Note: the PDK is modified. The flow below ran on ASAP7 with modified .lib files, in which the cells' delays, pin capacitances and power were randomly rescaled. The results are therefore not those of the original ASAP7. The other PDK files (.lef, .gds, wire RC) are unchanged.

==> src/rtl/id_ex_operand_stage_if.sv <==
// rtl/id_ex_operand_stage_if.sv - decode, forwarding and EX-side signals of the ID/EX operand stage
interface id_ex_operand_stage_if #(
  parameter int XLEN         = 32,
  parameter int ALU_OP_WIDTH = 4,
  parameter int REG_ADDR_W   = 5
);
  logic                    stall;
  logic                    flush;
  logic                    id_valid;
  logic [XLEN-1:0]         id_pc;
  logic [XLEN-1:0]         id_rs1_data;
  logic [XLEN-1:0]         id_rs2_data;
  logic [REG_ADDR_W-1:0]   id_rs1_addr;
  logic [REG_ADDR_W-1:0]   id_rs2_addr;
  logic                    id_rs1_used;
  logic                    id_rs2_used;
  logic [REG_ADDR_W-1:0]   id_rd_addr;
  logic [XLEN-1:0]         id_imm;
  logic [ALU_OP_WIDTH-1:0] id_alu_op;
  logic                    id_src1_sel;
  logic                    id_src2_sel;
  logic                    id_reg_write;
  logic                    id_mem_read;
  logic                    id_mem_write;
  logic                    exmem_reg_write;
  logic [REG_ADDR_W-1:0]   exmem_rd;
  logic [XLEN-1:0]         exmem_result;
  logic                    memwb_reg_write;
  logic [REG_ADDR_W-1:0]   memwb_rd;
  logic [XLEN-1:0]         memwb_result;
  logic                    load_use_stall;
  logic                    ex_valid;
  logic [XLEN-1:0]         alu_src1;
  logic [XLEN-1:0]         alu_src2;
  logic [ALU_OP_WIDTH-1:0] alu_op;
  logic [XLEN-1:0]         ex_store_data;
  logic [XLEN-1:0]         ex_pc;
  logic [REG_ADDR_W-1:0]   ex_rd;
  logic                    ex_reg_write;
  logic                    ex_mem_read;
  logic                    ex_mem_write;

  // Pipeline/decode side drives instructions and forwarding sources
  modport master (
    output stall, flush, id_valid, id_pc, id_rs1_data, id_rs2_data,
           id_rs1_addr, id_rs2_addr, id_rs1_used, id_rs2_used, id_rd_addr,
           id_imm, id_alu_op, id_src1_sel, id_src2_sel, id_reg_write,
           id_mem_read, id_mem_write, exmem_reg_write, exmem_rd, exmem_result,
           memwb_reg_write, memwb_rd, memwb_result,
    input  load_use_stall, ex_valid, alu_src1, alu_src2, alu_op, ex_store_data,
           ex_pc, ex_rd, ex_reg_write, ex_mem_read, ex_mem_write
  );

  // The operand stage itself
  modport slave (
    input  stall, flush, id_valid, id_pc, id_rs1_data, id_rs2_data,
           id_rs1_addr, id_rs2_addr, id_rs1_used, id_rs2_used, id_rd_addr,
           id_imm, id_alu_op, id_src1_sel, id_src2_sel, id_reg_write,
           id_mem_read, id_mem_write, exmem_reg_write, exmem_rd, exmem_result,
           memwb_reg_write, memwb_rd, memwb_result,
    output load_use_stall, ex_valid, alu_src1, alu_src2, alu_op, ex_store_data,
           ex_pc, ex_rd, ex_reg_write, ex_mem_read, ex_mem_write
  );
endinterface

==> src/rtl/id_ex_operand_stage.sv <==
// rtl/id_ex_operand_stage.sv - ID/EX register with EX/MEM and MEM/WB operand forwarding and load-use bubbles
module id_ex_operand_stage #(
  parameter int XLEN         = 32,
  parameter int ALU_OP_WIDTH = 4,
  parameter int REG_ADDR_W   = 5,
  parameter logic [ALU_OP_WIDTH-1:0] ALU_OP_ADD = '0
) (
  input logic clk,
  input logic rst,
  id_ex_operand_stage_if.slave bus
);
  logic                    ex_valid_q, ex_valid_d;
  logic [XLEN-1:0]         pc_q, pc_d;
  logic [XLEN-1:0]         rs1_data_q, rs1_data_d;
  logic [XLEN-1:0]         rs2_data_q, rs2_data_d;
  logic [REG_ADDR_W-1:0]   rs1_addr_q, rs1_addr_d;
  logic [REG_ADDR_W-1:0]   rs2_addr_q, rs2_addr_d;
  logic [REG_ADDR_W-1:0]   rd_q, rd_d;
  logic [XLEN-1:0]         imm_q, imm_d;
  logic [ALU_OP_WIDTH-1:0] alu_op_q, alu_op_d;
  logic                    src1_sel_q, src1_sel_d;
  logic                    src2_sel_q, src2_sel_d;
  logic                    reg_write_q, reg_write_d;
  logic                    mem_read_q, mem_read_d;
  logic                    mem_write_q, mem_write_d;

  logic [XLEN-1:0] fwd1;
  logic [XLEN-1:0] fwd2;
  logic            load_use;

  // Operand forwarding: the younger EX/MEM result beats MEM/WB; x0 is never forwarded
  always_comb begin
    fwd1 = rs1_data_q;
    fwd2 = rs2_data_q;
    if (bus.exmem_reg_write && bus.exmem_rd != '0 && bus.exmem_rd == rs1_addr_q)
      fwd1 = bus.exmem_result;
    else if (bus.memwb_reg_write && bus.memwb_rd != '0 && bus.memwb_rd == rs1_addr_q)
      fwd1 = bus.memwb_result;
    if (bus.exmem_reg_write && bus.exmem_rd != '0 && bus.exmem_rd == rs2_addr_q)
      fwd2 = bus.exmem_result;
    else if (bus.memwb_reg_write && bus.memwb_rd != '0 && bus.memwb_rd == rs2_addr_q)
      fwd2 = bus.memwb_result;
  end

  // A load in EX whose destination the decoding instruction reads cannot be forwarded in time
  always_comb begin
    load_use = ex_valid_q && mem_read_q && rd_q != '0 && bus.id_valid &&
               ((bus.id_rs1_used && bus.id_rs1_addr == rd_q) ||
                (bus.id_rs2_used && bus.id_rs2_addr == rd_q));
  end

  // Next EX contents: flush > stall (hold, refresh operands) > load-use bubble > load from ID
  always_comb begin
    ex_valid_d  = ex_valid_q;
    pc_d        = pc_q;
    rs1_data_d  = rs1_data_q;
    rs2_data_d  = rs2_data_q;
    rs1_addr_d  = rs1_addr_q;
    rs2_addr_d  = rs2_addr_q;
    rd_d        = rd_q;
    imm_d       = imm_q;
    alu_op_d    = alu_op_q;
    src1_sel_d  = src1_sel_q;
    src2_sel_d  = src2_sel_q;
    reg_write_d = reg_write_q;
    mem_read_d  = mem_read_q;
    mem_write_d = mem_write_q;
    if (bus.flush || (!bus.stall && load_use)) begin
      ex_valid_d  = 1'b0;
      pc_d        = '0;
      rs1_data_d  = '0;
      rs2_data_d  = '0;
      rs1_addr_d  = '0;
      rs2_addr_d  = '0;
      rd_d        = '0;
      imm_d       = '0;
      alu_op_d    = ALU_OP_ADD;
      src1_sel_d  = 1'b0;
      src2_sel_d  = 1'b0;
      reg_write_d = 1'b0;
      mem_read_d  = 1'b0;
      mem_write_d = 1'b0;
    end else if (bus.stall) begin
      // Capture forwarded values so a producer retiring during the hold is not lost
      rs1_data_d = fwd1;
      rs2_data_d = fwd2;
    end else begin
      ex_valid_d  = bus.id_valid;
      pc_d        = bus.id_pc;
      rs1_data_d  = bus.id_rs1_data;
      rs2_data_d  = bus.id_rs2_data;
      rs1_addr_d  = bus.id_rs1_addr;
      rs2_addr_d  = bus.id_rs2_addr;
      rd_d        = bus.id_rd_addr;
      imm_d       = bus.id_imm;
      alu_op_d    = bus.id_alu_op;
      src1_sel_d  = bus.id_src1_sel;
      src2_sel_d  = bus.id_src2_sel;
      reg_write_d = bus.id_reg_write;
      mem_read_d  = bus.id_mem_read;
      mem_write_d = bus.id_mem_write;
    end
  end

  // EX register, cleared to a bubble by reset
  always_ff @(posedge clk or posedge rst) begin
    if (rst) begin
      ex_valid_q  <= 1'b0;
      pc_q        <= '0;
      rs1_data_q  <= '0;
      rs2_data_q  <= '0;
      rs1_addr_q  <= '0;
      rs2_addr_q  <= '0;
      rd_q        <= '0;
      imm_q       <= '0;
      alu_op_q    <= ALU_OP_ADD;
      src1_sel_q  <= 1'b0;
      src2_sel_q  <= 1'b0;
      reg_write_q <= 1'b0;
      mem_read_q  <= 1'b0;
      mem_write_q <= 1'b0;
    end else begin
      ex_valid_q  <= ex_valid_d;
      pc_q        <= pc_d;
      rs1_data_q  <= rs1_data_d;
      rs2_data_q  <= rs2_data_d;
      rs1_addr_q  <= rs1_addr_d;
      rs2_addr_q  <= rs2_addr_d;
      rd_q        <= rd_d;
      imm_q       <= imm_d;
      alu_op_q    <= alu_op_d;
      src1_sel_q  <= src1_sel_d;
      src2_sel_q  <= src2_sel_d;
      reg_write_q <= reg_write_d;
      mem_read_q  <= mem_read_d;
      mem_write_q <= mem_write_d;
    end
  end

  assign bus.load_use_stall = load_use;
  assign bus.ex_valid       = ex_valid_q;
  assign bus.alu_src1       = src1_sel_q ? pc_q : fwd1;
  assign bus.alu_src2       = src2_sel_q ? imm_q : fwd2;
  assign bus.alu_op         = alu_op_q;
  assign bus.ex_store_data  = fwd2;
  assign bus.ex_pc          = pc_q;
  assign bus.ex_rd          = rd_q;
  assign bus.ex_reg_write   = ex_valid_q & reg_write_q;
  assign bus.ex_mem_read    = ex_valid_q & mem_read_q;
  assign bus.ex_mem_write   = ex_valid_q & mem_write_q;
endmodule
==> src/flat_wrapper.sv <==
// flat-port wrapper written by rule: the top's interface ports become plain ports
module id_ex_operand_stage_flat 
#(
  parameter int XLEN         = 32,
  parameter int ALU_OP_WIDTH = 4,
  parameter int REG_ADDR_W   = 5,
  parameter logic [ALU_OP_WIDTH-1:0] ALU_OP_ADD = '0
)
  (clk, rst, bus_stall, bus_flush, bus_id_valid, bus_id_pc, bus_id_rs1_data, bus_id_rs2_data, bus_id_rs1_addr, bus_id_rs2_addr, bus_id_rs1_used, bus_id_rs2_used, bus_id_rd_addr, bus_id_imm, bus_id_alu_op, bus_id_src1_sel, bus_id_src2_sel, bus_id_reg_write, bus_id_mem_read, bus_id_mem_write, bus_exmem_reg_write, bus_exmem_rd, bus_exmem_result, bus_memwb_reg_write, bus_memwb_rd, bus_memwb_result, bus_load_use_stall, bus_ex_valid, bus_alu_src1, bus_alu_src2, bus_alu_op, bus_ex_store_data, bus_ex_pc, bus_ex_rd, bus_ex_reg_write, bus_ex_mem_read, bus_ex_mem_write);
  id_ex_operand_stage_if #(.XLEN(XLEN), .ALU_OP_WIDTH(ALU_OP_WIDTH), .REG_ADDR_W(REG_ADDR_W)) bus_i ();
  input logic clk;
  input logic rst;
  input wire logic [$bits(bus_i.stall)-1:0] bus_stall;
  input wire logic [$bits(bus_i.flush)-1:0] bus_flush;
  input wire logic [$bits(bus_i.id_valid)-1:0] bus_id_valid;
  input wire logic [$bits(bus_i.id_pc)-1:0] bus_id_pc;
  input wire logic [$bits(bus_i.id_rs1_data)-1:0] bus_id_rs1_data;
  input wire logic [$bits(bus_i.id_rs2_data)-1:0] bus_id_rs2_data;
  input wire logic [$bits(bus_i.id_rs1_addr)-1:0] bus_id_rs1_addr;
  input wire logic [$bits(bus_i.id_rs2_addr)-1:0] bus_id_rs2_addr;
  input wire logic [$bits(bus_i.id_rs1_used)-1:0] bus_id_rs1_used;
  input wire logic [$bits(bus_i.id_rs2_used)-1:0] bus_id_rs2_used;
  input wire logic [$bits(bus_i.id_rd_addr)-1:0] bus_id_rd_addr;
  input wire logic [$bits(bus_i.id_imm)-1:0] bus_id_imm;
  input wire logic [$bits(bus_i.id_alu_op)-1:0] bus_id_alu_op;
  input wire logic [$bits(bus_i.id_src1_sel)-1:0] bus_id_src1_sel;
  input wire logic [$bits(bus_i.id_src2_sel)-1:0] bus_id_src2_sel;
  input wire logic [$bits(bus_i.id_reg_write)-1:0] bus_id_reg_write;
  input wire logic [$bits(bus_i.id_mem_read)-1:0] bus_id_mem_read;
  input wire logic [$bits(bus_i.id_mem_write)-1:0] bus_id_mem_write;
  input wire logic [$bits(bus_i.exmem_reg_write)-1:0] bus_exmem_reg_write;
  input wire logic [$bits(bus_i.exmem_rd)-1:0] bus_exmem_rd;
  input wire logic [$bits(bus_i.exmem_result)-1:0] bus_exmem_result;
  input wire logic [$bits(bus_i.memwb_reg_write)-1:0] bus_memwb_reg_write;
  input wire logic [$bits(bus_i.memwb_rd)-1:0] bus_memwb_rd;
  input wire logic [$bits(bus_i.memwb_result)-1:0] bus_memwb_result;
  output wire logic [$bits(bus_i.load_use_stall)-1:0] bus_load_use_stall;
  output wire logic [$bits(bus_i.ex_valid)-1:0] bus_ex_valid;
  output wire logic [$bits(bus_i.alu_src1)-1:0] bus_alu_src1;
  output wire logic [$bits(bus_i.alu_src2)-1:0] bus_alu_src2;
  output wire logic [$bits(bus_i.alu_op)-1:0] bus_alu_op;
  output wire logic [$bits(bus_i.ex_store_data)-1:0] bus_ex_store_data;
  output wire logic [$bits(bus_i.ex_pc)-1:0] bus_ex_pc;
  output wire logic [$bits(bus_i.ex_rd)-1:0] bus_ex_rd;
  output wire logic [$bits(bus_i.ex_reg_write)-1:0] bus_ex_reg_write;
  output wire logic [$bits(bus_i.ex_mem_read)-1:0] bus_ex_mem_read;
  output wire logic [$bits(bus_i.ex_mem_write)-1:0] bus_ex_mem_write;
  assign bus_i.stall = bus_stall;
  assign bus_i.flush = bus_flush;
  assign bus_i.id_valid = bus_id_valid;
  assign bus_i.id_pc = bus_id_pc;
  assign bus_i.id_rs1_data = bus_id_rs1_data;
  assign bus_i.id_rs2_data = bus_id_rs2_data;
  assign bus_i.id_rs1_addr = bus_id_rs1_addr;
  assign bus_i.id_rs2_addr = bus_id_rs2_addr;
  assign bus_i.id_rs1_used = bus_id_rs1_used;
  assign bus_i.id_rs2_used = bus_id_rs2_used;
  assign bus_i.id_rd_addr = bus_id_rd_addr;
  assign bus_i.id_imm = bus_id_imm;
  assign bus_i.id_alu_op = bus_id_alu_op;
  assign bus_i.id_src1_sel = bus_id_src1_sel;
  assign bus_i.id_src2_sel = bus_id_src2_sel;
  assign bus_i.id_reg_write = bus_id_reg_write;
  assign bus_i.id_mem_read = bus_id_mem_read;
  assign bus_i.id_mem_write = bus_id_mem_write;
  assign bus_i.exmem_reg_write = bus_exmem_reg_write;
  assign bus_i.exmem_rd = bus_exmem_rd;
  assign bus_i.exmem_result = bus_exmem_result;
  assign bus_i.memwb_reg_write = bus_memwb_reg_write;
  assign bus_i.memwb_rd = bus_memwb_rd;
  assign bus_i.memwb_result = bus_memwb_result;
  assign bus_load_use_stall = bus_i.load_use_stall;
  assign bus_ex_valid = bus_i.ex_valid;
  assign bus_alu_src1 = bus_i.alu_src1;
  assign bus_alu_src2 = bus_i.alu_src2;
  assign bus_alu_op = bus_i.alu_op;
  assign bus_ex_store_data = bus_i.ex_store_data;
  assign bus_ex_pc = bus_i.ex_pc;
  assign bus_ex_rd = bus_i.ex_rd;
  assign bus_ex_reg_write = bus_i.ex_reg_write;
  assign bus_ex_mem_read = bus_i.ex_mem_read;
  assign bus_ex_mem_write = bus_i.ex_mem_write;
  id_ex_operand_stage #(.XLEN(XLEN), .ALU_OP_WIDTH(ALU_OP_WIDTH), .REG_ADDR_W(REG_ADDR_W), .ALU_OP_ADD(ALU_OP_ADD)) u_core (.clk(clk), .rst(rst), .bus(bus_i));
endmodule
==> config.mk <==
export PLATFORM = asap7
export DESIGN_NAME = id_ex_operand_stage_flat
export DESIGN_NICKNAME = d
export VERILOG_FILES = /design/src/rtl/id_ex_operand_stage_if.sv /design/src/rtl/id_ex_operand_stage.sv /design/src/flat_wrapper.sv
export SDC_FILE = /design/constraint.sdc
export NUM_CORES = 1
export LEC_CHECK = 0
export BUFFER_PORTS_ARGS = -buffer_cell BUFx2_ASAP7_75t_R
export CAP_MARGIN = 20
export CORE_MARGIN = 2
export CORE_UTILIZATION = 35
export CORNER = TC
export DETAILED_ROUTE_END_ITERATION = 16
export PLACE_DENSITY_LB_ADDON = 0.08
export SLEW_MARGIN = 40
export SYNTH_ARGS = -nofsm -noshare
export SYNTH_HDL_FRONTEND = slang
export SYNTH_SLANG_ARGS = --single-unit
export TC_NLDM_LIB_FILES = /design/modified/asap7sc7p5t_AO_RVT_TT_nldm_211120.lib /design/modified/asap7sc7p5t_INVBUF_RVT_TT_nldm_220122.lib /design/modified/asap7sc7p5t_OA_RVT_TT_nldm_211120.lib /design/modified/asap7sc7p5t_SIMPLE_RVT_TT_nldm_211120.lib /design/modified/asap7sc7p5t_SEQ_RVT_TT_nldm_220123.lib
==> constraint.sdc <==
# times in ps, capacitances in fF
create_clock -name clk -period 930 [get_ports clk]
set_input_delay 93 -clock clk [delete_from_list [all_inputs] [get_ports clk]]
set_output_delay 93 -clock clk [all_outputs]
set_load 2 [all_outputs]
==> asap7_excerpts/config.mk <==
# Excerpt of asap7/config.mk
# The design's config.mk overrides what is set with ?=.
export DONT_USE_CELLS          = *x1p*_ASAP7* *xp*_ASAP7*
export DONT_USE_CELLS          += SDF* ICG*
export IO_PLACER_H             ?= M4
export IO_PLACER_V             ?= M5
export MIN_ROUTING_LAYER       ?= M2
export MIN_CLK_ROUTING_LAYER   ?= M4
export MAX_ROUTING_LAYER       ?= M7
==> asap7_excerpts/tech.lef <==
# Excerpt of asap7/lef/asap7_tech_1x_201209.lef
LAYER M1
  TYPE ROUTING ;
  DIRECTION VERTICAL ;
  PITCH 0.036 ;
  WIDTH 0.018 ;
END M1
LAYER M2
  TYPE ROUTING ;
  DIRECTION HORIZONTAL ;
  WIDTH 0.018 ;
  PITCH 0.045 0.036 ;
END M2
LAYER M3
  TYPE ROUTING ;
  DIRECTION VERTICAL ;
  PITCH 0.036 ;
  WIDTH 0.018 ;
END M3
LAYER M4
  TYPE ROUTING ;
  DIRECTION HORIZONTAL ;
  PITCH 0.048 ;
  WIDTH 0.024 ;
END M4
LAYER M5
  TYPE ROUTING ;
  DIRECTION VERTICAL ;
  PITCH 0.048 ;
  WIDTH 0.024 ;
END M5
LAYER M6
  TYPE ROUTING ;
  DIRECTION HORIZONTAL ;
  PITCH 0.064 ;
  WIDTH 0.032 ;
END M6
LAYER M7
  TYPE ROUTING ;
  DIRECTION VERTICAL ;
  PITCH 0.064 ;
  WIDTH 0.032 ;
  TYPE ROUTING ;
  DIRECTION VERTICAL ;
END M7
# Excerpt of asap7/lef/asap7sc7p5t_28_R_1x_220121a.lef
SITE asap7sc7p5t
  CLASS CORE ;
  SIZE 0.054 BY 0.270 ;
END asap7sc7p5t
==> asap7_excerpts/setRC.tcl <==
# Excerpt of asap7/setRC.tcl
# kohm/um and fF/um, for estimates until the routed wires are extracted.
set_layer_rc -layer M2 -resistance 4.62311E-02 -capacitance 1.84542E-01
set_layer_rc -layer M3 -resistance 3.63251E-02 -capacitance 1.53955E-01
set_layer_rc -layer M4 -resistance 2.03083E-02 -capacitance 1.89434E-01
set_layer_rc -layer M5 -resistance 1.93005E-02 -capacitance 1.71593E-01
set_layer_rc -layer M6 -resistance 1.18619E-02 -capacitance 1.76146E-01
set_layer_rc -layer M7 -resistance 1.25311E-02 -capacitance 1.47030E-01
set_wire_rc -signal -resistance 3.23151E-02 -capacitance 1.73323E-01
set_wire_rc -clock -resistance 5.13971E-02 -capacitance 1.44549E-01
==> asap7_excerpts/modified/cells.lib <==
/* modified .lib (not the original values) */
/* Excerpt of the modified library that the flow read. Cells: for some kinds of gate, the type with
   the most total area after synthesis of run 1. Some cells of the worst setup path after layout of
   run 1 are included. Some of that path's arcs have their delay table, with only the index points
   near the path's slews and loads. Further tables are examples, with their first few index points
   only. Units and nominal conditions, the same in each file, are given once. Everything else is
   left out. */
/* /design/modified/asap7sc7p5t_AO_RVT_TT_nldm_211120.lib (modified) */
library (asap7sc7p5t_AO_RVT_TT_nldm_211120) {
  delay_model : table_lookup;
  capacitive_load_unit (1,ff);
  leakage_power_unit : "1pW";
  time_unit : "1ps";
  voltage_unit : "1V";
  input_threshold_pct_fall : 50;
  input_threshold_pct_rise : 50;
  nom_voltage : 0.7;
  output_threshold_pct_fall : 50;
  output_threshold_pct_rise : 50;
  slew_lower_threshold_pct_fall : 10;
  slew_lower_threshold_pct_rise : 10;
  slew_upper_threshold_pct_fall : 90;
  slew_upper_threshold_pct_rise : 90;
  lu_table_template (delay_template_7x7_x1) {
    variable_1 : input_net_transition;
    variable_2 : total_output_net_capacitance;
  }
  power_lut_template (power_template_7x7_x1) {
    variable_1 : input_transition_time;
    variable_2 : total_output_net_capacitance;
  }
  cell (AO21x1_ASAP7_75t_R) {
    area : 0.08748;
    pin (Y) {
      direction : output;
      function : "(A1 * A2) + (B)";
      timing () {
        related_pin : "A2";
        timing_sense : positive_unate;
        timing_type : combinational;
        cell_rise (delay_template_7x7_x1) {
          index_1 ("20, 40");
          index_2 ("0.72, 1.44, 2.88");
          values ( \
            "32.0469, 37.0036, 46.1127", \
            "38.1035, 43.191, 52.5332" \
          );
        }
      }
    }
    pin (A1) {
      direction : input;
      capacitance : 0.461501;
    }
    pin (A2) {
      direction : input;
      capacitance : 0.473117;
    }
    pin (B) {
      direction : input;
      capacitance : 0.473712;
    }
  }
  cell (AO32x1_ASAP7_75t_R) {
    area : 0.11664;
    leakage_power () {
      value : 83.2636;
    }
    pin (Y) {
      direction : output;
      function : "(A1 * A2 * A3) + (B1 * B2)";
      internal_power () {
        related_pin : "B2";
        when : "(!A1 * !A2 * !A3 * B1)";
        rise_power (power_template_7x7_x1) {
          index_1 ("5, 10, 20");
          index_2 ("0.72, 1.44, 2.88");
          values ( \
            "0.10376, 0.107524, 0.111401", \
            "0.101211, 0.104931, 0.108906", \
            "0.0972993, 0.100078, 0.103016" \
          );
        }
      }
    }
    pin (A1) {
      direction : input;
      capacitance : 0.416991;
    }
    pin (A2) {
      direction : input;
      capacitance : 0.346004;
    }
    pin (A3) {
      direction : input;
      capacitance : 0.386221;
    }
    pin (B1) {
      direction : input;
      capacitance : 0.367732;
    }
    pin (B2) {
      direction : input;
      capacitance : 0.33294;
    }
  }
}
/* /design/modified/asap7sc7p5t_INVBUF_RVT_TT_nldm_220122.lib (modified) */
library (asap7sc7p5t_INVBUF_RVT_TT_nldm_211120) {
  lu_table_template (delay_template_7x7_x1) {
    variable_1 : input_net_transition;
    variable_2 : total_output_net_capacitance;
  }
  power_lut_template (power_template_7x7_x1) {
    variable_1 : input_transition_time;
    variable_2 : total_output_net_capacitance;
  }
  cell (BUFx2_ASAP7_75t_R) {
    area : 0.0729;
    leakage_power () {
      value : 61.3917;
    }
    pin (Y) {
      direction : output;
      function : "A";
      internal_power () {
        related_pin : "A";
        rise_power (power_template_7x7_x1) {
          index_1 ("5, 10");
          index_2 ("1.44, 2.88");
          values ( \
            "0.161627, 0.169357", \
            "0.158238, 0.165325" \
          );
        }
      }
    }
    pin (A) {
      direction : input;
      capacitance : 0.560993;
    }
  }
  cell (BUFx3_ASAP7_75t_R) {
    area : 0.08748;
    pin (Y) {
      direction : output;
      function : "A";
      timing () {
        related_pin : "A";
        timing_sense : positive_unate;
        timing_type : combinational;
        cell_fall (delay_template_7x7_x1) {
          index_1 ("20, 40, 80, 160");
          index_2 ("1.44, 2.88");
          values ( \
            "40.5214, 44.595", \
            "51.9406, 56.226", \
            "67.7157, 72.326", \
            "89.2827, 94.5282" \
          );
        }
      }
    }
    pin (A) {
      direction : input;
      capacitance : 0.661069;
    }
  }
  cell (INVx1_ASAP7_75t_R) {
    area : 0.04374;
    leakage_power () {
      value : 31.7185;
    }
    pin (Y) {
      direction : output;
      function : "!A";
      timing () {
        related_pin : "A";
        timing_sense : negative_unate;
        timing_type : combinational;
        cell_rise (delay_template_7x7_x1) {
          index_1 ("5, 10");
          index_2 ("0.72, 1.44, 2.88");
          values ( \
            "8.84115, 12.5968, 19.9366", \
            "11.1352, 14.8684, 22.1605" \
          );
        }
      }
    }
    pin (A) {
      direction : input;
      capacitance : 0.495942;
    }
  }
}
/* /design/modified/asap7sc7p5t_OA_RVT_TT_nldm_211120.lib (modified) */
library (asap7sc7p5t_OA_RVT_TT_nldm_211120) {
  lu_table_template (delay_template_7x7_x1) {
    variable_1 : input_net_transition;
    variable_2 : total_output_net_capacitance;
  }
  cell (OA31x2_ASAP7_75t_R) {
    area : 0.2187;
    leakage_power () {
      value : 128.052;
    }
    pin (Y) {
      direction : output;
      function : "(A1 * B1) + (A2 * B1) + (A3 * B1)";
      timing () {
        related_pin : "A3";
        timing_sense : positive_unate;
        timing_type : combinational;
        cell_rise (delay_template_7x7_x1) {
          index_1 ("20, 40, 80");
          index_2 ("1.44, 2.88");
          values ( \
            "45.27, 51.2489", \
            "54.1515, 60.1866", \
            "66.8491, 73.111" \
          );
        }
      }
    }
    pin (A1) {
      direction : input;
      capacitance : 0.811216;
    }
    pin (A2) {
      direction : input;
      capacitance : 0.815412;
    }
    pin (A3) {
      direction : input;
      capacitance : 0.978549;
    }
    pin (B1) {
      direction : input;
      capacitance : 0.461656;
    }
  }
}
/* /design/modified/asap7sc7p5t_SIMPLE_RVT_TT_nldm_211120.lib (modified) */
library (asap7sc7p5t_SIMPLE_RVT_TT_nldm_211120) {
  lu_table_template (delay_template_7x7_x1) {
    variable_1 : input_net_transition;
    variable_2 : total_output_net_capacitance;
  }
  cell (AND3x1_ASAP7_75t_R) {
    area : 0.08748;
    leakage_power () {
      value : 40.304;
    }
    pin (Y) {
      direction : output;
      function : "(A * B * C)";
    }
    pin (A) {
      direction : input;
      capacitance : 0.53078;
    }
    pin (B) {
      direction : input;
      capacitance : 0.497714;
    }
    pin (C) {
      direction : input;
      capacitance : 0.497061;
    }
  }
  cell (AND5x2_ASAP7_75t_R) {
    area : 0.2916;
    pin (Y) {
      direction : output;
      function : "(A * B * C * D * E)";
      timing () {
        related_pin : "B";
        timing_sense : positive_unate;
        timing_type : combinational;
        cell_rise (delay_template_7x7_x1) {
          index_1 ("10, 20, 40");
          index_2 ("5.76, 11.52, 23.04");
          values ( \
            "83.0347, 106.657, 149.417", \
            "87.3079, 110.934, 153.709", \
            "95.5103, 119.236, 162.028" \
          );
        }
      }
    }
    pin (A) {
      direction : input;
      capacitance : 0.897674;
    }
    pin (B) {
      direction : input;
      capacitance : 0.854074;
    }
    pin (C) {
      direction : input;
      capacitance : 0.880036;
    }
    pin (D) {
      direction : input;
      capacitance : 0.852856;
    }
    pin (E) {
      direction : input;
      capacitance : 0.841441;
    }
  }
  cell (NAND2x1_ASAP7_75t_R) {
    area : 0.08748;
    leakage_power () {
      value : 47.4425;
    }
    pin (Y) {
      direction : output;
      function : "(!A) + (!B)";
      timing () {
        related_pin : "B";
        timing_sense : negative_unate;
        timing_type : combinational;
        cell_rise (delay_template_7x7_x1) {
          index_1 ("10, 20, 40");
          index_2 ("0.72, 1.44, 2.88");
          values ( \
            "12.1944, 15.8023, 22.8508", \
            "15.9701, 20.1359, 27.1818", \
            "21.3311, 27.0148, 35.8634" \
          );
        }
      }
    }
    pin (A) {
      direction : input;
      capacitance : 1.18822;
    }
    pin (B) {
      direction : input;
      capacitance : 1.1884;
    }
  }
  cell (NOR2x1_ASAP7_75t_R) {
    area : 0.08748;
    leakage_power () {
      value : 57.444;
    }
    pin (Y) {
      direction : output;
      function : "(!A * !B)";
      timing () {
        related_pin : "A";
        timing_sense : negative_unate;
        timing_type : combinational;
        cell_rise (delay_template_7x7_x1) {
          index_1 ("5, 10");
          index_2 ("0.72, 1.44");
          values ( \
            "15.2887, 19.9104", \
            "17.7655, 22.4238" \
          );
        }
      }
    }
    pin (A) {
      direction : input;
      capacitance : 0.831129;
    }
    pin (B) {
      direction : input;
      capacitance : 0.844259;
    }
  }
  cell (OR3x1_ASAP7_75t_R) {
    area : 0.08748;
    leakage_power () {
      value : 65.1991;
    }
    pin (Y) {
      direction : output;
      function : "(A) + (B) + (C)";
      timing () {
        related_pin : "A";
        timing_sense : positive_unate;
        timing_type : combinational;
        cell_rise (delay_template_7x7_x1) {
          index_1 ("5, 10, 20");
          index_2 ("0.72, 1.44");
          values ( \
            "22.4849, 27.6568", \
            "25.3169, 30.479", \
            "30.1756, 35.3502" \
          );
        }
      }
    }
    pin (A) {
      direction : input;
      capacitance : 0.703896;
    }
    pin (B) {
      direction : input;
      capacitance : 0.658144;
    }
    pin (C) {
      direction : input;
      capacitance : 0.658484;
    }
  }
  cell (TIEHIx1_ASAP7_75t_R) {
    area : 0.04374;
    leakage_power () {
      value : 0.596246;
    }
    pin (H) {
      direction : output;
      function : "1";
    }
  }
  cell (XNOR2x2_ASAP7_75t_R) {
    area : 0.16038;
    leakage_power () {
      value : 158.48;
    }
    pin (Y) {
      direction : output;
      function : "(A * B) + (!A * !B)";
      timing () {
        related_pin : "A";
        timing_sense : positive_unate;
        timing_type : combinational;
        when : "B";
        cell_rise (delay_template_7x7_x1) {
          index_1 ("5, 10, 20");
          index_2 ("1.44, 2.88");
          values ( \
            "25.4723, 29.7711", \
            "26.8153, 31.1136", \
            "29.4304, 33.7144" \
          );
        }
      }
    }
    pin (A) {
      direction : input;
      capacitance : 0.992108;
    }
    pin (B) {
      direction : input;
      capacitance : 0.959155;
    }
  }
}
/* /design/modified/asap7sc7p5t_SEQ_RVT_TT_nldm_220123.lib (modified) */
library (asap7sc7p5t_SEQ_RVT_TT_nldm_220123) {
  lu_table_template (delay_template_7x7) {
    variable_1 : input_net_transition;
    variable_2 : total_output_net_capacitance;
  }
  power_lut_template (passive_power_template_7x1) {
    variable_1 : input_transition_time;
  }
  cell (DFFASRHQNx1_ASAP7_75t_R) {
    area : 0.37908;
    leakage_power () {
      value : 245.272;
    }
    pin (QN) {
      direction : output;
      function : "IQN";
      timing () {
        related_pin : "CLK";
        timing_sense : non_unate;
        timing_type : rising_edge;
        cell_fall (delay_template_7x7) {
          index_1 ("20, 40");
          index_2 ("0.72, 1.44, 2.88");
          values ( \
            "107.31, 118.216, 135.213", \
            "117.891, 128.809, 145.811" \
          );
        }
      }
    }
    pin (CLK) {
      direction : input;
      capacitance : 0.416609;
      internal_power () {
        when : "(!D * !RESETN * !SETN * !QN)";
        rise_power (passive_power_template_7x1) {
          index_1 ("5, 10");
          values ( \
            "0.365809, 0.361828" \
          );
        }
      }
    }
    pin (D) {
      direction : input;
      capacitance : 0.505511;
    }
    pin (RESETN) {
      direction : input;
      capacitance : 0.665811;
    }
    pin (SETN) {
      direction : input;
      capacitance : 0.971505;
    }
    ff (IQN,IQNN) {
      clear : "!SETN";
      clocked_on : "CLK";
      next_state : "!D";
      preset : "!RESETN";
    }
  }
}
(results with the modified .lib)
== Cells and area after synthesis of run 1, for the excerpt's cell types ==
{| class="wikitable"
|+ Cells by type
! cell type !! number !! area (µm²)
|-
| DFFASRHQNx1 || 153 || 57.999
|-
| AO32x1 || 168 || 19.596
|-
| BUFx2 || 191 || 13.924
|-
| OA31x2 || 47 || 10.279
|-
| NOR2x1 || 68 || 5.949
|-
| INVx1 || 130 || 5.686
|-
| AO21x1 || 64 || 5.599
|-
| BUFx3 || 61 || 5.336
|-
| AND3x1 || 48 || 4.199
|-
| OR3x1 || 48 || 4.199
|-
| XNOR2x2 || 18 || 2.887
|-
| AND5x2 || 2 || 0.583
|-
| NAND2x1 || 6 || 0.525
|-
| TIEHIx1 || 1 || 0.044
|-
| other types (23) || 163 || 20.704
|-
| all cells || 1168 || 157.508
|}

== Worst setup path after layout of run 1, arc by arc ==
Extracted parasitics: loads include the wires, and delays are computed at the effective capacitance, not at the whole load.

* Path type: reg2out
* Clock arrival at the launching flip-flop: 184.7 ps

{| class="wikitable"
|+ Arcs
! cell type !! pins !! transitions !! wire delay to the input (ps) !! input slew (ps) !! output load (fF) !! arc delay (ps)
|-
| DFFASRHQNx1 || CLK -> QN || rise -> fall || 0.0 || 32.4 || 2.67 || 139.2
|-
| BUFx3 || A -> Y || fall -> fall || 0.2 || 69.2 || 1.35 || 63.1
|-
| NAND2x1 || B -> Y || fall -> rise || 0.1 || 18.9 || 1.45 || 19.7
|-
| AND5x2 || B -> Y || rise -> rise || 0.2 || 29.4 || 1.55 || 73.8
|-
| BUFx6f || A -> Y || rise -> rise || 0.1 || 33.1 || 7.90 || 48.5
|-
| BUFx16f || A -> Y || rise -> rise || 3.2 || 33.4 || 10.60 || 50.7
|-
| BUFx6f || A -> Y || rise -> rise || 3.0 || 25.8 || 5.80 || 43.2
|-
| AND3x1 || C -> Y || rise -> rise || 0.5 || 24.6 || 1.07 || 51.3
|-
| OA31x2 || A3 -> Y || rise -> rise || 0.1 || 29.6 || 1.53 || 49.9
|-
| AO21x1 || A2 -> Y || rise -> rise || 0.1 || 23.5 || 0.80 || 33.6
|-
| BUFx3 || A -> Y || rise -> rise || 0.1 || 21.9 || 2.68 || 42.1
|}

* Arrival: 807.9 ps
* Data required time: 837.0 ps
* Slack: 29.1 ps

(results with the modified .lib)
==> results of run 1 <==
sequential cells by signal (all words and copies together) (netlist names):
signal and count:
u_core.bus.alu_op 4, u_core.bus.ex_pc 32, u_core.bus.ex_rd 5, u_core.bus.ex_valid 1, u_core.imm_q 32, u_core.mem_read_q 1
u_core.mem_write_q 1, u_core.reg_write_q 1, u_core.rs1_addr_q 5, u_core.rs1_data_q 32, u_core.rs2_addr_q 5, u_core.rs2_data_q 32
u_core.src1_sel_q 1, u_core.src2_sel_q 1
worst min-delay path, stage by stage:
cell    delay (ps)
BUFx2           34
OA22x2          46
AO32x1          35
BUFx2           35
path summary, 6_finish.rpt:
path | from | to | depth (start not counted)
max in group asynchronous | rst | u_core.rs1_data_q[7] | 8
max | u_core.rs1_addr_q[2] | bus_alu_src1[22] | 10
min | bus_exmem_result[21] | u_core.rs2_data_q[21] | 4
max reg2reg | u_core.bus.ex_rd[1] | u_core.rs1_data_q[21] | 9
min reg2reg | u_core.rs1_addr_q[1] | u_core.rs1_addr_q[1] | 2
min in group asynchronous | rst | u_core.bus.ex_pc[29] | 6
placed cells by master, fill, tap and decap left out, types with 47 or more instances in the layout:
master,n
BUFx2,836
AO32x1,168
DFFASRHQNx1,153
TIEHIx1,153
INVx1,131
NOR2x1,68
AO21x1,63
OR3x1,48
AND3x1,48
OA31x2,47
repair_timing:
action | 4_1_cts | 5_1_grt
setup buffers | 3 | 6
pin swaps | 0 | 1
setup endpoints to repair | 51 | 17
hold buffers | 330 | 143
cloned | 1 | 4
endpoints found under the hold margin | 191 | 70
layer usage:
| metal | vias to the layer above | global-route usage [%] |
|---|---|---|
| M1 | 5511 | - |
| M7 | - | 0 |
| M6 | 0 | 0 |
| M4 | 263 | 5.047 |
| M3 | 1106 | 17.20 |
| M2 | 8179 | 24.39 |
| M5 | 0 | 5.302 |
power groups by stage:
| stage | registers, mW | clock network, mW | logic [mW] |
|---|---|---|---|
| after global placement | 0.206 | 0 | 0.131 |
| after detailed placement | 0.206 | 0 | 0.134 |
| after CTS | 0.200 | 0.174 | 0.158 |
| final | 0.200 | 0.171 | 0.175 |
| after global routing | 0.200 | 0.182 | 0.184 |
| after floorplan | 0.205 | 0 | 0.103 |
logic make-up (layout without fill, tap and decap cells):
| family | count (synthesis) | after routing |
|---|---|---|
| other | 1 | 153 |
| buffers and inverters | 408 | 1071 |
| AND/OR/NAND/NOR | 207 | 207 |
| flip-flops | 153 | 153 |
| AO/OA/AOI/OAI | 368 | 368 |
| XOR/XNOR | 31 | 31 |
cell type report:
type	instances	share of cell area, %
timing repair buffer	911	32.46
multi-input combinational	606	31.72
sequential	153	26.03
tie	153	3.003
inverter	130	2.565
clock buffer	24	2.022
tap	154	2.015
clock inverter	6	0.1963
==> impl_metrics.env, run 1 <==
export IMPL_status="finished clean"
export IMPL_numClockSinks=153
export IMPL_seqCellArea_sq_um=58.00
export IMPL_setup_violations_final=0
export IMPL_p_int_mw=0.3806
export IMPL_synth_compound_area_share_pct=29.31
export IMPL_synth_top_area_cell="DFFASRHQNx1"
export IMPL_holdCritPathClass="input port to register"
export IMPL_avgSynthCellArea_sq_um=0.1349
export IMPL_seqPwrFrac_pct=36.6
export IMPL_worst_path_buf_inv=5
export IMPL_synthFlopType="DFFASRHQNx1"
export IMPL_drc=0
export IMPL_fill_cells=2553
export IMPL_place_inst=1605
export IMPL_die_w_microns=25.21
export IMPL_wl_per_cell_microns=2.713
export IMPL_power_total_mw=0.5452
export IMPL_num_vias=15059
export IMPL_ys_seq_elements=153
export IMPL_fmax_mhz=1110
export IMPL_fp_row_count=77
export IMPL_cap_viol_max_count=0
export IMPL_vias_per_cell=7.047
export IMPL_grt_max_degree=75
export IMPL_slowest_stage="DFFASRHQNx1"
export IMPL_drtIter0Drc=399
export IMPL_fin_setup_tns_ps=0
export IMPL_clkLatencyLatePin_ps=194
export IMPL_skew_ps=17.87
export IMPL_async_reset_ff_share_pct=100.0
export IMPL_syn2layout_area_growth_pct=41.49
export IMPL_switching_share_pct=30.16
export IMPL_synth_common_cells="191 x BUFx2, 168 x AO32x1, 153 x DFFASRHQNx1"
export IMPL_syn_cell_area_sq_um=157.5
export IMPL_period_minus_slack_ps=900.9
export IMPL_multi_input_area_sq_um=70.68
export IMPL_crit_family="buffers and inverters"
export IMPL_power_leakage_nw=103.1
export IMPL_cp_cell_sequence="BUFx3, NAND2x1, AND5x2, BUFx6f, BUFx16f, BUFx6f, AND3x1, OA31x2, AO21x1, BUFx3"
export IMPL_holdWs_ps=16.08
export IMPL_synth_xor_area_share_pct=3.157
export IMPL_path_max_fanout=7
export IMPL_nNetsFinal=2207
export IMPL_pwr_share_clk_pct=31.3
export IMPL_end_kind="primary output"
export IMPL_p_sw_mw=0.1644
export IMPL_firstDrtPassIters=4
export IMPL_drt_total_wl_mm=5.798
export IMPL_diodes=0
export IMPL_dp_hpwl_mm=4.186
export IMPL_drv_slew=0
export IMPL_synth_area_leaders="DFFASRHQNx1 37%, AO32x1 12%, BUFx2 8.8%"
export IMPL_yosys_warnings=1
export IMPL_grt_pass1_vias=12896
export IMPL_ir_drop_uv=1191
export IMPL_fp_coreArea_sq_um=439.0
export IMPL_max_stage_delay_ps=139
export IMPL_worstSetupPathType="register to primary output"
export IMPL_required_ps=837
export IMPL_top_layer="M5"
export IMPL_regToRegSetupSlack_ps=170
export IMPL_finalCritPeriodShare_pct=96.87
export IMPL_yosysSeqAreaShare_pct=36.82
export IMPL_track_usage_pct=10.41
export IMPL_startpoint_type="register"
export IMPL_io_buffers=376
export IMPL_synth_comb_area_leader="compound AO/OA/AOI/OAI gates"
export IMPL_grt_pass1_wl_mm=8.154
export IMPL_slew_headroom_pct=44.49
export IMPL_cts_reportedPaths_clkPinSlew_ps=32
export IMPL_wl_m3_mm=2.412
export IMPL_m4_wirelength_microns=661
export IMPL_yosysUniqueCellTypes=37
export IMPL_synth_simple_area_share_pct=12.39
export IMPL_yosysMostFrequentCell="BUFx2"
export IMPL_yosysTopAreaCellShare_pct=36.82
export IMPL_rsz0062_at_grt="true"
export IMPL_final_area_sq_um=222.9
export IMPL_ios=377
export IMPL_gp_congestion=0.5731
export IMPL_timing_final_ws_setup_ps=29.14
export IMPL_wl_m2_mm=2.307
export IMPL_worst_pin_slew_ps=177.6
export IMPL_clockBufferDepth=2
export IMPL_clock_root_buffer="BUFx4"
export IMPL_combPwrFrac_pct=32.1
export IMPL_cp_arrival_ps=808
export IMPL_post_place_ws_ps=172.0
export IMPL_hold_violations=0
export IMPL_ant_nets=0
export IMPL_synthCells=1168
export IMPL_initial_core_util_pct=35.88
export IMPL_final_instance_count_excl_fill=2137
export IMPL_layout_drive_gt1_share_pct=54.82
export IMPL_htreeDepth=4
export IMPL_die_area_sq_um=635.7
export IMPL_cts_made_buffers=17
export IMPL_dieHeight_microns=25.21
export IMPL_dpl_instance_area_sq_um=177.4
export IMPL_final_core_util_pct=50.77
export IMPL_cts_tree="built"
export IMPL_powerDensity_mw_per_mm2=2446
export IMPL_synthAdderAreaFrac_pct=0
export IMPL_overflow=0
(Power assumes the default switching activity.)
==> run 2, diff against run 1 <==
--- a/config.mk
+++ b/config.mk
@@ -8,7 +8,7 @@
 export BUFFER_PORTS_ARGS = -buffer_cell BUFx2_ASAP7_75t_R
 export CAP_MARGIN = 20
 export CORE_MARGIN = 2
-export CORE_UTILIZATION = 35
+export CORE_UTILIZATION = 57
 export CORNER = TC
 export DETAILED_ROUTE_END_ITERATION = 16
 export PLACE_DENSITY_LB_ADDON = 0.08
(results with the modified .lib)
==> run 2 against run 1 <==
Effect of this change: setup slack got worse by 7.6 ps; die area decreased by 33%; first-iteration DRC count increased by 22%; global-route usage increased by 3.6 points; cell count decreased by 8.8%; critical endpoint is now bus_alu_src2[14]; largest power group unchanged; utilization increased by 27 points; non-clock buffer count decreased by 155; hold slack got worse by 8.2 ps.
==> impl_metrics.env, run 2 (synthesis gave the netlist of run 1 again) <==
export IMPL_status="finished clean"
export IMPL_power_leakage_nw=94.50
export IMPL_path_max_fanout=17
export IMPL_numClockSinks=153
export IMPL_clockBufferDepth=2
export IMPL_min_from="bus_memwb_result[29]"
export IMPL_num_vias=14901
export IMPL_grt_pass1_wl_mm=7.590
export IMPL_worstHoldEndpoint="u_core.rs1_data_q[29]"
export IMPL_firstDrtPassIters=4
export IMPL_min_path_cells=4
export IMPL_dp_hpwl_mm=3.572
export IMPL_skew_ps=11.99
export IMPL_setup_violations_final=0
export IMPL_max_stage_delay_ps=155
export IMPL_die_w_microns=20.62
export IMPL_cts_tree="built"
export IMPL_slew_headroom_pct=37.33
export IMPL_cp_arrival_ps=816
export IMPL_fmax_mhz=1101
export IMPL_grt_pass1_vias=13105
export IMPL_diodes=0
export IMPL_dieHeight_microns=20.62
export IMPL_drtIter0Drc=487
export IMPL_ant_nets=0
export IMPL_htreeDepth=4
export IMPL_final_cell_mix="704 x BUFx2, 168 x AO32x1, 153 x DFFASRHQNx1, 153 x TIEHIx1, 131 x INVx1"
export IMPL_wl_per_cell_microns=2.665
export IMPL_final_area_sq_um=209.0
export IMPL_worstSetupPathType="register to primary output"
export IMPL_fin_setup_tns_ps=0
export IMPL_holdWs_ps=7.892
export IMPL_vias_per_cell=7.645
export IMPL_nNetsFinal=2052
export IMPL_io_buffers=376
export IMPL_startpoint_type="register"
export IMPL_die_area_sq_um=425.3
export IMPL_ir_drop_uv=1330
export IMPL_cts_reportedPaths_clkPinSlew_ps=36
export IMPL_worst_pin_slew_ps=200.5
export IMPL_slowest_stage="DFFASRHQNx1"
export IMPL_overflow=0
export IMPL_gp_congestion=0.5791
export IMPL_fp_row_count=60
export IMPL_drt_total_wl_mm=5.195
export IMPL_rsz0062_at_grt="false"
export IMPL_regToRegSetupSlack_ps=150
export IMPL_track_usage_pct=14.00
export IMPL_cap_viol_max_count=0
export IMPL_clock_root_buffer="BUFx4"
export IMPL_powerDensity_mw_per_mm2=2484
export IMPL_reg2reg_depth=10
export IMPL_syn2layout_area_growth_pct=32.67
export IMPL_finalCritPeriodShare_pct=97.69
export IMPL_initial_core_util_pct=58.84
export IMPL_required_ps=837
export IMPL_drc=0
export IMPL_holdCritPathClass="input port to register"
export IMPL_clkLatencyLatePin_ps=175
export IMPL_end_kind="primary output"
export IMPL_layout_drive_gt1_share_pct=50.90
export IMPL_grt_max_degree=107
export IMPL_power_total_mw=0.5191
export IMPL_final_core_util_pct=78.06
export IMPL_ios=377
export IMPL_timing_rr_end="u_core.rs2_data_q[13]"
export IMPL_fp_coreArea_sq_um=267.7
export IMPL_dpl_instance_area_sq_um=176.2
export IMPL_worstReg2RegStart="u_core.bus.ex_rd[4]"
export IMPL_cts_made_buffers=17
export IMPL_final_common_cell="BUFx2"
export IMPL_period_minus_slack_ps=908.5
export IMPL_hold_violations=0
export IMPL_cp_cell_sequence="XNOR2x2, NOR2x1, BUFx3, AND5x1, OA31x2, AO21x1, BUFx2"
export IMPL_drv_slew=0
[run 2: cell count changes in the layout (fill, tap and decap cells not counted), moves of 4 or more]
cell    previous run  this run
BUFx6f            22        16
BUFx2            836       704
BUFx3             28        17
INVx4              4         8
BUFx12             6         1
BUFx8              7         1
[run 2: how the worst max path moves through the flow]
stage                         startpoint                to  slack [ps]
finish              u_core.rs2_addr_q[4]  bus_alu_src2[14]          21
global route        u_core.rs1_addr_q[3]  bus_alu_src1[15]         0.7
CTS                 u_core.rs1_addr_q[2]  bus_alu_src1[20]          19
detailed placement       bus_exmem_rd[4]  bus_alu_src1[22]         151
global placement         bus_exmem_rd[4]   bus_alu_src1[4]         113
floorplan           u_core.rs1_addr_q[2]  bus_alu_src1[12]         319
[run 2: layout make-up]
cell class | count | area, sq um
multi-input combinational | 606 | 70.65
timing repair buffer | 756 | 59.28
fill | 1331 | 58.73
sequential | 153 | 58.00
tie | 153 | 6.692
inverter | 130 | 5.715
tap | 120 | 3.499
clock buffer | 17 | 3.368
clock inverter | 14 | 1.750
[run 2: layer usage]
| layer | share of wire (%) | routed length, microns | track usage [%] |
|---|---|---|---|
| M7 | 0 | 0 | 0 |
| M6 | 0 | 0 | 0 |
| M5 | 8.5 | 441 | 7.145 |
| M4 | 16 | 854 | 6.330 |
| M3 | 46 | 2367 | 26.20 |
| M2 | 29 | 1531 | 29.67 |
[run 2: report_power, final]
group	internal [mW]	total (mW)	switching [mW]
sequential	0.193	0.200	0.00692
clock	0.0795	0.160	0.0807
combinational	0.0804	0.159	0.0788
[run 2: per-stage QoR]
stage	instances	setup WS, ps
after detailed placement	1571	151.5
final	1949	21.50
after CTS	1924	19.47
after floorplan	1320	319.1
after global routing	1949	0.7165
after global placement	1557	112.7
[run 2: repair_timing]
action | in CTS | in global routing
resized for setup | 0 | 10
gates cloned | 0 | 2
setup buffers | 1 | 4
endpoints found under the setup margin | 7 | 22
hold buffers | 321 | 8
endpoints found under the hold margin | 185 | 5
[run 2: worst max-delay path, delay by kind of cell, from the launching register on]
| kind | cells | cell delay [ps] |
|---|---|---|
| buffers and inverters | 2 | 149 |
| AOI/OAI and AO/OA | 2 | 95 |
| xor gates and xnor gates | 1 | 61 |
| and+or+nand+nor | 2 | 174 |
| DFF | 1 | 155 |
==> run 3, diff against run 2 <==
--- a/config.mk
+++ b/config.mk
@@ -11,6 +11,7 @@
 export CORE_UTILIZATION = 57
 export CORNER = TC
 export DETAILED_ROUTE_END_ITERATION = 16
+export MAX_ROUTING_LAYER = M5
 export PLACE_DENSITY_LB_ADDON = 0.08
 export SLEW_MARGIN = 40
 export SYNTH_ARGS = -nofsm -noshare
==> constraint.sdc (replaced) <==
# times in ps, capacitances in fF
create_clock -name clk -period 930 [get_ports clk]
set_input_delay 139.5 -clock clk [delete_from_list [all_inputs] [get_ports clk]]
set_output_delay 139.5 -clock clk [all_outputs]
set_load 2 [all_outputs]
(results with the modified .lib)
==> run 3 against run 2 <==
Effect of this change: the flow now finishes with violations (setup timing); global-route usage up 3.1 points; sequential share of layout area up 1.3 points; count of clock-buffer cells in the layout up 5; clock power up 23%; cell area down 4.4%; first-iteration DRC count up 10%; utilization down 3.4 points; cell count down 8.6%; non-clock buffer count down 170; sequential cell count unchanged; critical endpoint is now bus_alu_src1[21].
==> impl_metrics.env, run 3 (synthesis gave the netlist of run 1 again) <==
export IMPL_path_max_fanout=32
export IMPL_cap_viol_max_count=0
export IMPL_worst_pin_slew_ps=178.9
export IMPL_ant_nets=0
export IMPL_wl_m3_mm=2.220
export IMPL_drtIter0Drc=537
export IMPL_grt_pass1_wl_mm=7.125
export IMPL_required_ps=791
export IMPL_dpl_instance_area_sq_um=175.6
export IMPL_hold_violations=0
export IMPL_clockBufferDepth=2
export IMPL_gp_congestion=0.6458
export IMPL_clock_root_buffer="BUFx4"
export IMPL_num_vias=13813
export IMPL_m4_wirelength_microns=784
export IMPL_setup_violations_final=14
export IMPL_grt_pass1_vias=12213
export IMPL_ios=377
export IMPL_drc=0
export IMPL_finalCritPeriodShare_pct=100.6
export IMPL_initial_core_util_pct=58.84
export IMPL_holdWs_ps=13.79
export IMPL_die_area_sq_um=425.3
export IMPL_nNetsFinal=1884
export IMPL_diodes=0
export IMPL_final_area_sq_um=199.8
export IMPL_final_common_cell="BUFx2"
export IMPL_cp_arrival_ps=796
export IMPL_grt_max_degree=135
export IMPL_drt_total_wl_mm=4.939
export IMPL_cts_made_buffers=17
export IMPL_fp_coreArea_sq_um=267.7
export IMPL_status="finished, violations left"
export IMPL_end_kind="primary output"
export IMPL_place_inst=1566
export IMPL_firstDrtPassIters=4
export IMPL_slew_headroom_pct=44.10
export IMPL_final_core_util_pct=74.65
export IMPL_worstSetupPathType="register to primary output"
export IMPL_ir_drop_uv=1364
export IMPL_track_usage_pct=17.14
export IMPL_period_minus_slack_ps=935.5
export IMPL_numClockSinks=153
export IMPL_power_total_mw=0.5466
export IMPL_final_cell_mix="515 x BUFx2, 168 x AO32x1, 153 x DFFASRHQNx1, 153 x TIEHIx1, 130 x INVx1"
export IMPL_timing_final_ws_setup_ps=-5.495
export IMPL_drv_slew=0
export IMPL_fmax_mhz=1069
export IMPL_syn2layout_area_growth_pct=26.86
export IMPL_fp_row_count=60
export IMPL_dp_hpwl_mm=3.460
export IMPL_final_instance_count_excl_fill=1782
export IMPL_htreeDepth=4
export IMPL_power_leakage_nw=91.80
export IMPL_wl_m2_mm=1.513
export IMPL_wl_per_cell_microns=2.772
export IMPL_vias_per_cell=7.751
export IMPL_dieHeight_microns=20.62
export IMPL_clkLatencyLatePin_ps=176
export IMPL_holdCritPathClass="input port to asynchronous set/reset pin"
export IMPL_rsz0062_at_grt="true"
export IMPL_die_w_microns=20.62
export IMPL_skew_ps=12.47
export IMPL_startpoint_type="register"
export IMPL_powerDensity_mw_per_mm2=2735
export IMPL_fill_cells=1379
export IMPL_layout_drive_gt1_share_pct=46.09
export IMPL_violations="setup timing"
export IMPL_io_buffers=376
export IMPL_cts_reportedPaths_clkPinSlew_ps=36
export IMPL_cts_tree="built"
export IMPL_overflow=0
==> run 3: final timing paths <==
| check | start | to | slack, ps | cells after the start |
|---|---|---|---|---|
| setup / recovery | u_core.rs1_addr_q[3] | bus_alu_src1[21] | -5 | 8 |
| hold / removal | rst | u_core.bus.alu_op[0] | 14 | 4 |
| setup reg to reg | u_core.bus.ex_rd[1] | u_core.imm_q[20] | 187 | 8 |
| hold reg to reg | u_core.bus.alu_op[2] | u_core.bus.alu_op[2] | 119 | 2 |
| max in group asynchronous | rst | u_core.rs2_data_q[28] | 563 | 8 |
| min in group clk | bus_id_pc[5] | u_core.bus.ex_pc[5] | 22 | 3 |
==> run 3: area by class of cell <==
class | count | area [sq um] | area share (%)
tap | 120 | 3.499 | 1.751
clock buffer | 22 | 5.030 | 2.517
clock inverter | 10 | 1.706 | 0.8537
inverter | 130 | 5.715 | 2.860
multi-input combinational | 608 | 71.06 | 35.56
timing repair buffer | 586 | 48.11 | 24.08
sequential | 153 | 58.00 | 29.03
tie | 153 | 6.692 | 3.349
==> run 3: metrics by stage <==
stage               setup WS, ps  TNS [ps]
floorplan                  272.6         0
detailed placement         117.4         0
global placement           131.2         0
finish                    -5.495    -35.86
CTS                       -24.18    -500.3
global route              -27.00    -545.4
==> run 3: critical path, cell delays in order, from the launching register on <==
cell and delay (ps):
DFFASRHQNx1 146, BUFx3 67, XNOR2x2 33, OR5x2 97, BUFx12f 68, OR3x1 65
OA31x2 50, AO21x1 35, BUFx2 48
==> run 3: timing repair <==
item / CTS / global route
gates cloned: 0 / 3
endpoints found under the setup margin: 38 / 91
hold endpoints to repair: 197 / 5
pin swaps: 0 / 5
gates resized for setup: 5 / 25
hold buffers: 154 / 2
setup buffers: 6 / 7
==> run 3: routing by layer <==
metal / vias up / global-route usage, % / share of wire (%)
M7: - / - / 0
M6: 0 / - / 0
M5: 0 / 7.089 / 8.5
M4: 285 / 5.752 / 16
M3: 1401 / 24.34 / 45
M2: 7255 / 27.94 / 31
M1: 4872 / - / -
==> run 3: power by group <==
part | leakage, nW | switching, mW | total [mW] | internal [mW]
combinational | 67.4 | 0.0761 | 0.151 | 0.0745
sequential | 20.1 | 0.00656 | 0.199 | 0.193
clock | 4.32 | 0.0819 | 0.197 | 0.115
total | 91.8 | 0.165 | 0.547 | 0.382
